`src/rtl/cipher_pkg.sv`:
```
// Shared constants and types for the key exchange and stream cipher blocks.
package cipher_pkg;

  localparam logic [7:0] P_PAR     = 8'd227;
  localparam logic [7:0] Q_PAR     = 8'd225;
  localparam logic [7:0] NULL_CHAR = 8'h00;

  typedef enum logic [1:0] {
    ENC = 2'b00,
    DEC = 2'b01
  } mode_e;

  typedef logic [1:0] state_t;
  localparam state_t S_IDLE  = 2'd0;
  localparam state_t S_RUN   = 2'd1;
  localparam state_t S_DRAIN = 2'd2;

  typedef struct packed {
    logic [7:0] chr;
    logic       err;
    logic       last;
  } fifo_entry_t;

endpackage

```
`src/rtl/cipher_mod_arith.sv`:
```
// Combinational add/subtract modulo P_PAR for one character; flags characters
// outside the legal alphabet.
module cipher_mod_arith
  import cipher_pkg::*;
(
  input  logic [7:0] c_i,
  input  logic [7:0] k_i,
  input  logic       dir_i,
  output logic [7:0] res_o,
  output logic       illegal_o
);

  logic [8:0] sum;
  logic [7:0] dif;

  always_comb begin
    illegal_o = (c_i >= P_PAR);
    sum = {1'b0, c_i} + {1'b0, k_i};
    if (sum >= {1'b0, P_PAR}) begin
      sum = sum - {1'b0, P_PAR};
    end
    // On borrow the true result lies in 0..226, so 8-bit wrap is exact.
    if (c_i >= k_i) begin
      dif = c_i - k_i;
    end else begin
      dif = c_i + (P_PAR - k_i);
    end
    if (illegal_o) begin
      res_o = NULL_CHAR;
    end else if (dir_i) begin
      res_o = dif;
    end else begin
      res_o = sum[7:0];
    end
  end

endmodule

```
`src/rtl/stream_cipher.sv`:
```
// Key-latching character cipher with valid/ready ports and a 2-entry output FIFO.
// Define STREAM_CIPHER_TERM_FWD_EN to forward the terminator downstream with dout_last.
//
// state    | meaning
// S_IDLE   | waiting for a legal key/mode on key_valid
// S_RUN    | accepting characters with the latched key
// S_DRAIN  | terminator seen, emptying the output FIFO
module stream_cipher
  import cipher_pkg::*;
#(
  parameter int unsigned FIFO_DEPTH = 2
) (
  input  logic       clk,
  input  logic       rst_n,
  input  logic [1:0] mode,
  input  logic [7:0] key_in,
  input  logic       key_valid,
  input  logic [7:0] din,
  input  logic       din_valid,
  output logic       din_ready,
  output logic [7:0] dout,
  output logic       dout_valid,
  input  logic       dout_ready,
  output logic       dout_err,
  output logic       dout_last,
  output logic       err_key,
  output logic       busy
);

  localparam logic [1:0] DEPTH = 2'(FIFO_DEPTH);

  state_t      state_q, state_d;
  logic [7:0]  key_q, key_d;
  logic        dec_q, dec_d;
  logic        err_key_q, err_key_d;
  fifo_entry_t mem_q [2];
  logic        wr_ptr_q, rd_ptr_q;
  logic [1:0]  count_q, count_d;

  logic        accept, is_term, push, pop, illegal;
  logic [7:0]  arith_res;
  fifo_entry_t push_data, head;

  cipher_mod_arith u_arith (
    .c_i       (din),
    .k_i       (key_q),
    .dir_i     (dec_q),
    .res_o     (arith_res),
    .illegal_o (illegal)
  );

  assign din_ready = (state_q == S_RUN) && ((count_q < DEPTH) || dout_ready);
  assign accept    = din_valid && din_ready;
  assign is_term   = (din == NULL_CHAR);
  assign pop       = dout_valid && dout_ready;

`ifdef STREAM_CIPHER_TERM_FWD_EN
  assign push      = accept;
  assign push_data = is_term ? '{chr: NULL_CHAR, err: 1'b0, last: 1'b1}
                             : '{chr: arith_res, err: illegal, last: 1'b0};
`else
  assign push      = accept && !is_term;
  assign push_data = '{chr: arith_res, err: illegal, last: 1'b0};
`endif

  assign count_d = count_q + {1'b0, push} - {1'b0, pop};

  always_comb begin
    state_d   = state_q;
    key_d     = key_q;
    dec_d     = dec_q;
    err_key_d = 1'b0;
    case (state_q)
      S_IDLE: begin
        if (key_valid) begin
          if ((mode == ENC || mode == DEC) && key_in != 8'h00 && key_in < P_PAR) begin
            key_d   = key_in;
            dec_d   = mode[0];
            state_d = S_RUN;
          end else begin
            err_key_d = 1'b1;
          end
        end
      end
      S_RUN: begin
        if (accept && is_term) begin
          state_d = S_DRAIN;
        end
      end
      S_DRAIN: begin
        // Looking at the next count lets IDLE follow the final pop directly.
        if (count_d == 2'd0) begin
          state_d = S_IDLE;
        end
      end
      default: state_d = S_IDLE;
    endcase
  end

  always_ff @(posedge clk or negedge rst_n) begin
    if (!rst_n) begin
      state_q   <= S_IDLE;
      key_q     <= 8'h00;
      dec_q     <= 1'b0;
      err_key_q <= 1'b0;
    end else begin
      state_q   <= state_d;
      key_q     <= key_d;
      dec_q     <= dec_d;
      err_key_q <= err_key_d;
    end
  end

  always_ff @(posedge clk or negedge rst_n) begin
    if (!rst_n) begin
      mem_q[0] <= '0;
      mem_q[1] <= '0;
      wr_ptr_q <= 1'b0;
      rd_ptr_q <= 1'b0;
      count_q  <= 2'd0;
    end else begin
      if (push) begin
        mem_q[wr_ptr_q] <= push_data;
        wr_ptr_q        <= ~wr_ptr_q;
      end
      if (pop) begin
        rd_ptr_q <= ~rd_ptr_q;
      end
      count_q <= count_d;
    end
  end

  assign head       = mem_q[rd_ptr_q];
  assign dout_valid = (count_q != 2'd0);
  assign dout       = dout_valid ? head.chr : NULL_CHAR;
  assign dout_err   = dout_valid && head.err;
  assign dout_last  = dout_valid && head.last;
  assign err_key    = err_key_q;
  assign busy       = (state_q != S_IDLE);

endmodule

```
`config.mk`:
```
export PLATFORM = ihp-sg13g2
export DESIGN_NAME = stream_cipher
export DESIGN_NICKNAME = d
export VERILOG_FILES = /design/src/rtl/cipher_pkg.sv /design/src/rtl/cipher_mod_arith.sv /design/src/rtl/stream_cipher.sv
export SDC_FILE = /design/constraint.sdc
export NUM_CORES = 1
export LEC_CHECK = 0
export ABC_AREA = 1
export BUFFER_PORTS_ARGS = -buffer_cell sg13g2_buf_2
export CAP_MARGIN = 15
export CORE_MARGIN = 35
export CORE_UTILIZATION = 40
export DETAILED_ROUTE_END_ITERATION = 16
export SLEW_MARGIN = 30
export SYNTH_ARGS = -nofsm -noshare
export SYNTH_HDL_FRONTEND = slang
export SYNTH_SLANG_ARGS = --single-unit
```
`constraint.sdc`:
```
create_clock -name clk -period 1.8 [get_ports clk]
set_input_delay 0.09 -clock clk [delete_from_list [all_inputs] [get_ports clk]]
set_output_delay 0.09 -clock clk [all_outputs]
set_load 0.02 [all_outputs]
```
# --- Word-level counts from Yosys, hierarchy flattened ---
# Index checks and enable logic that the tools add are counted.
totals:
  reg_bits: 36
  wordCells: 80
  out_inout_bits: 14
op_classes:
  n_mux: 19
  n_eq_ne: 7
  order_cmp: 8
  n_reduce_logical: 22
  bitwise_logic: 4
  addsub: 7
ops:
  columns: ["cell", "n"]
  rows:
  - ["$mux 10", 4]
  - ["$mux 8", 5]
  - ["$bwmux 20", 1]
  - ["$demux 10 s1", 1]
  - ["$logic_and 1x1->1", 10]
  - ["$add 8x8->9", 1]
  - ["$ge 9x8->1 const B", 1]
  - ["$add 8x8->8", 1]
  - ["$ge 8x8->1", 1]
  - ["$ge 8x8->1 const B", 1]
  - ["$logic_not 8->1", 1]
  - ["$lt 8x8->1 const B", 1]
  - ["$mux 2", 4]
  - ["$reduce_bool 8->1", 1]
  - ["$sub 8x8->8", 1]
  - ["$sub 8x8->8 const A", 1]
  - ["$sub 8x8->8 const B", 1]
  - ["$logic_not 2->1", 3]
  - ["$ne 2x2->1 const B", 3]
  - ["$pmux 2 s3", 1]
  - ["$eq 2x1->1 const B", 2]
  - ["$ge 2x2->1 const B", 2]
  - ["$not 1->2", 2]
  - ["$reduce_and 4->1", 1]
  - ["12 further kinds", 17]

# --- Longest topological paths before layout ---
depth:
  ltp_word: 10
  depth_mapped: 24

# --- Hierarchy ---
# Synthesis repeated with hierarchy kept, for this count alone.
unflattened:
  hier_cells: 378
  hier_area_um2: 4688.4
by_module_without_submodules:
  columns: ["mod", "seq_area_each_um2", "cells_each", "area_each_um2", "n_inst"]
  rows:
  - ["stream_cipher", 1665.6, 196, 2968.4, 1]
  - ["cipher_mod_arith", 0.0, 182, 1720.1, 1]

# --- Worst setup path before layout ---
# Ideal clock, no wire load.
synth_path:
  kind: "reg-to-reg"
  startpoint: "register key_q[2]"
  endpoint: "register mem_q[15] (netlist name)"
  stages_incl_launch_ff: 20
  path_slack_ns: 0.175
  t_arrival_ns: 1.505
  setup_time_ns: 0.120
  period_less_slack_ns: 1.625
  required_time_ns: 1.680
  path_buffers: 0
  path_cell_list: "dfrbpq_1 > xnor2_1 > inv_2 > nand2_2 > nand2_2 > nand2_2 > nand2_2 > nand2_1 > nand2_1 > xnor2_1 > nor2b_2 > nor2b_2 > nand2_2 > nand2_2 > nand2_2 > or2_1 > nand2_1 > nand2_2 > nand3_1 > nand2_1"
synth_between:
  elab_chain_cells: 6
  elab_cells_between_ends: 12
  cone_classes: "5 x add/sub; 2 x order compare; 5 x mux"
synth_rtl:
  columns: ["element", "line_no", "source"]
  rows:
  - ["from (decl)", "stream_cipher.sv:33", "logic [7:0] key_q, key_d;"]
  - ["from (signal assigned)", "stream_cipher.sv:108", "key_q <= key_d;"]
  - ["$add 8x8->9 or $sub 8x8->8 (tied branches)", "cipher_mod_arith.sv:18, cipher_mod_arith.sv:26", null]
  - ["$sub 8x8->8, or another cell as far along", "cipher_mod_arith.sv:20", "sum = sum - {1'b0, P_PAR};"]
  - ["$mux 8 (on tied branches)", "cipher_mod_arith.sv:19, cipher_mod_arith.sv:23", null]
  - ["$mux 8 (*)", "cipher_mod_arith.sv:30", "end else if (dir_i) begin"]
  - ["$mux 8 (*)", "cipher_mod_arith.sv:28", "if (illegal_o) begin"]
  - ["$bwmux 20 (*)", "stream_cipher.sv:123", "mem_q[wr_ptr_q] <= push_data;"]
  - ["to (signal, indexed assignment)", "stream_cipher.sv:123", null]
  - ["to (decl)", "stream_cipher.sv:36", "fifo_entry_t mem_q [2];"]
# Every way passes the cells marked *; elsewhere a longest branch is shown, timed or not.
# A chain may end at the register's enable or synchronous reset.

# --- Final worst setup path ---
layout_path:
  startpoint: "register key_q[1]"
  endpoint: "register mem_q[5] (netlist name)"
# Same word-level chain as after synthesis.

==> results.toml <==
[floorplanning]
die_w_microns = 175.4
floorplan.io_pins = 37
floorplan.die_area_sq_mm = 0.03077
rows = 27
dieHeight_microns = 175.4
floorplan.initialDensity_pct = 41.43
core_area_sq_mm = 0.01073
taps = 0

[routing]
route.detailed.vias_per_inst = 5.528
post_drt_wl_per_cell_microns = 21.00
first_iter_violations = 74
drt_first_pass_iters = 4
route.metal4.wl_microns = 279
dr_wl_metal3_microns = 4638
routed-via-count = 2449
route.antenna.remaining_nets = 0
drc_viols = 0
wirelength_metal2_microns = 4382
drt-total-wl_microns = 9305

[clock_network]
path_clk_slew_ns = 0.04
clock_tree.buffer_depth = 2
tritoncts_num_sinks = 34
cts_made_buffers = 9
holdBufCountCts = 0
htree_num_levels = 3
cts.root.buffer_cell = "buf_4"
cts_tree = "done"
worst_skew_pair.late_latency_ns = 0.22

[place]
dp_worst_setup_slack_ns = 0.03989
detailed_place_hpwl_microns = 7491
place.port_buffers = 35
routabilityCongestion = 0.5104
detailed_place.area_sq_mm = 0.004928

[timing]
setup_total_neg_slack_ns = 0
setup_viol = 0
final_max_slew_viol_count = 0
drv_fanout = 0
final.setup.worst_slack_ns = 0.01927
post-route-period-util_pct = 98.93
final.min_clock_period_ns = 1.781
tightest_slew_ns = 0.2395
count_of_endpoints_failing_hold_in_the_final_timing_report = 0
fin_clk_skew_ns = 0.005882
max_freq_ghz = 0.5616
relSlewSlack_pct = 90.45
rsz0062_at_grt = "true"

[layout]
seq_area_sq_mm = 0.001669
multiInputGateArea_sq_mm = 0.002508
post-route-util_pct = 49.26
drive_gt1_share_pct = 20.09
area_delta_synth_final_pct = 18.90
insertedDiodeCount = 0
fin_nets = 462
fin_area_sq_mm = 0.005285
fillers = 701
commonest_cells_after_routing_fill_and_taps_aside = "54 x inv_1, 54 x nand2_1, 42 x a21oi_1, 42 x buf_1, 39 x buf_2"

[setup_path]
worst_path_most_repeated_cell = "nand2_2"
worst_reg2reg_path_length_in_cells = 19
timing.setup.critical_path_class = "reg2reg"
worst_reg2reg_startpoint = "key_q[1]"
cp_num_buf_inv = 0
cpPeakStageDelay_ns = 0.20
rr_endpoint = "mem_q[5]"
startpoint_type = "register"
crit_family = "simple AND/OR/NAND/NOR gates"
critical_path_peak_fanout = 8
slowest_stage = "dfrbpq_2"
crit_path_cell_trace = "xor2_1, nand2_2, nand2_2, nand2_2, nand2_2, nand2_2, nand2_2, xnor2_1, nand2_2, nor2b_2, nor2b_2, nand2_2, nand2_2, nand2_2, or2_1, nand2_2, nand2_2, nand3_1, nand2_1"
arrival_ns = 1.89
critPathRequiredTime_ns = 1.91
rrSetupSlack_ns = 0.02
end_kind = "register"

[pwr]
clock_power_share_pct = 8.8
switching_share_pct = 39.06
power_density_over_cell_area_mw_per_mm2 = 810.9
sequentialPowerShare_pct = 37.7
power.combinational.fraction_pct = 53.5
power.net_switching_mw = 1.674
vdd_drop_max_uv = 9196
intPower_mw = 2.611
power.static_leakage_nw = 353.0

[synthesis]
yosys-mux-area-fraction_pct = 2.041
synth_simple_gate_area_share_pct = 29.59
synthDistinctLibCells = 28
synthesized_net_count = 377
synth.avg_cell_area_sq_um = 12.56
syn-cell-area_sq_mm = 0.004445
synth_comb_area_leader = "simple AND/OR/NAND/NOR gates"
ys.flop_type = "dfrbpq_1"
synthesis.instances = 354
synth-xor-area-share_pct = 7.510
synth_compound_gate_area_share_pct = 15.80
synth.ff_latch_count = 34
yosys_warnings = 1
ys_seq_area_share_pct = 37.47

[global_routing]
grt_max_degree = 9
initial_antenna_violation_count = 0
grt_first_pass_wirelength_microns = 14210
groute.usage.overall_pct = 4.014
global_route.overflow_total = 0
grt_pass1_vias = 2468

[outcome]
status = "completed"

[min_path]
min_from = "mode[0]"
worst_hold_path_type = "in2reg"
worst_hold_path.endpoint = "dec_q"
holdPathStages = 3

[flow_run]
cap_viol_max_count = 0
[logic make-up after synthesis]
group | Yosys count
xor gates and xnor gates | 23
muxes | 5
AOI/OAI and AO/OA | 75
and+or+nand+nor | 159
DFF | 34
buffers and inverters | 57
other | 1
[power by group through the flow]
| stage | combinational, mW | clock, mW | sequential, mW |
|---|---|---|---|
| 2_1_floorplan | 1.54 | 0 | 1.58 |
| 3_3_place_gp | 2.05 | 0 | 1.62 |
| 3_5_place_dp | 2.09 | 0 | 1.62 |
| 4_1_cts | 2.10 | 0.391 | 1.61 |
| 5_1_grt | 2.58 | 0.425 | 1.64 |
| 6_report | 2.29 | 0.379 | 1.61 |
[repair_timing]
| action | in CTS | in global routing |
|---|---|---|
| endpoints found under the setup margin | 0 | 16 |
| setup buffers | 0 | 17 |
| gates resized for setup | 0 | 19 |
[worst max-delay path by stage]
stage / cells past startpoint / endpoint / from
after detailed placement: 22 / mem_q[16] / key_q[1]
final: 19 / mem_q[5] / key_q[1]
after floorplan: 19 / mem_q[15] / key_q[2]
after global placement: 18 / mem_q[4] / din[0]
after global routing: 22 / mem_q[5] / key_q[1]
after CTS: 22 / mem_q[16] / key_q[1]
[state kept, by name, indices dropped and copies added (netlist names)]
name,cells
mem_q,18
key_q,8
count_q,2
state_q,2
dec_q,1
err_key,1
rd_ptr_q,1
wr_ptr_q,1
[layout make-up]
cell class | count | share of cell area, %
inverters | 50 | 5.287
multi-input cells | 262 | 47.44
flip-flops and latches | 34 | 31.58
tie cells | 1 | 0.1373
clock inverters | 6 | 0.6179
clock buffers | 9 | 2.472
repair buffers | 81 | 12.46
[per-stage QoR]
stage               hold WS [ns]  power (mW)  std cells
finish                   0.04229       4.286        443
global route             0.02691       4.644        443
CTS                      0.02827       4.108        426
detailed placement        0.2717       3.712        411
global placement          0.2718       3.668        411
floorplan                 0.1870       3.120        354
[synthesized netlist by cell type (2+ instances only)]
cell / instances / share of area, %
dfrbpq_1: 34 / 37
xor2_1: 6 / 2.0
nand2b_1: 7 / 1.4
nand2_1: 66 / 11
inv_1: 48 / 5.9
nand4_1: 3 / 0.73
nand2_2: 15 / 3.7
a21oi_2: 3 / 0.98
nor2b_1: 4 / 0.82
nor2_1: 34 / 5.6
nor2b_2: 2 / 0.57
mux2_1: 5 / 2.0
nor4_1: 2 / 0.49
o21ai_1: 24 / 4.9
buf_1: 7 / 1.1
nand3_1: 20 / 4.1
xnor2_1: 17 / 5.6
nor3_1: 2 / 0.41
a21oi_1: 46 / 9.4
[worst min-delay path: cells and delay by family]
family / cells / cell delay (ns)
AO/OA/AOI/OAI: 1 / 0.03
buffers and inverters: 1 / 0.06
AND/OR/NAND/NOR: 1 / 0.06
[per-layer routing]
metal	part of all wire [%]	global-route usage [%]
Metal2	47	8.579
Metal3	50	7.547
Metal4	3.0	0
Metal5	0.043	0
Note: power is estimated with default switching activity, not from simulation.
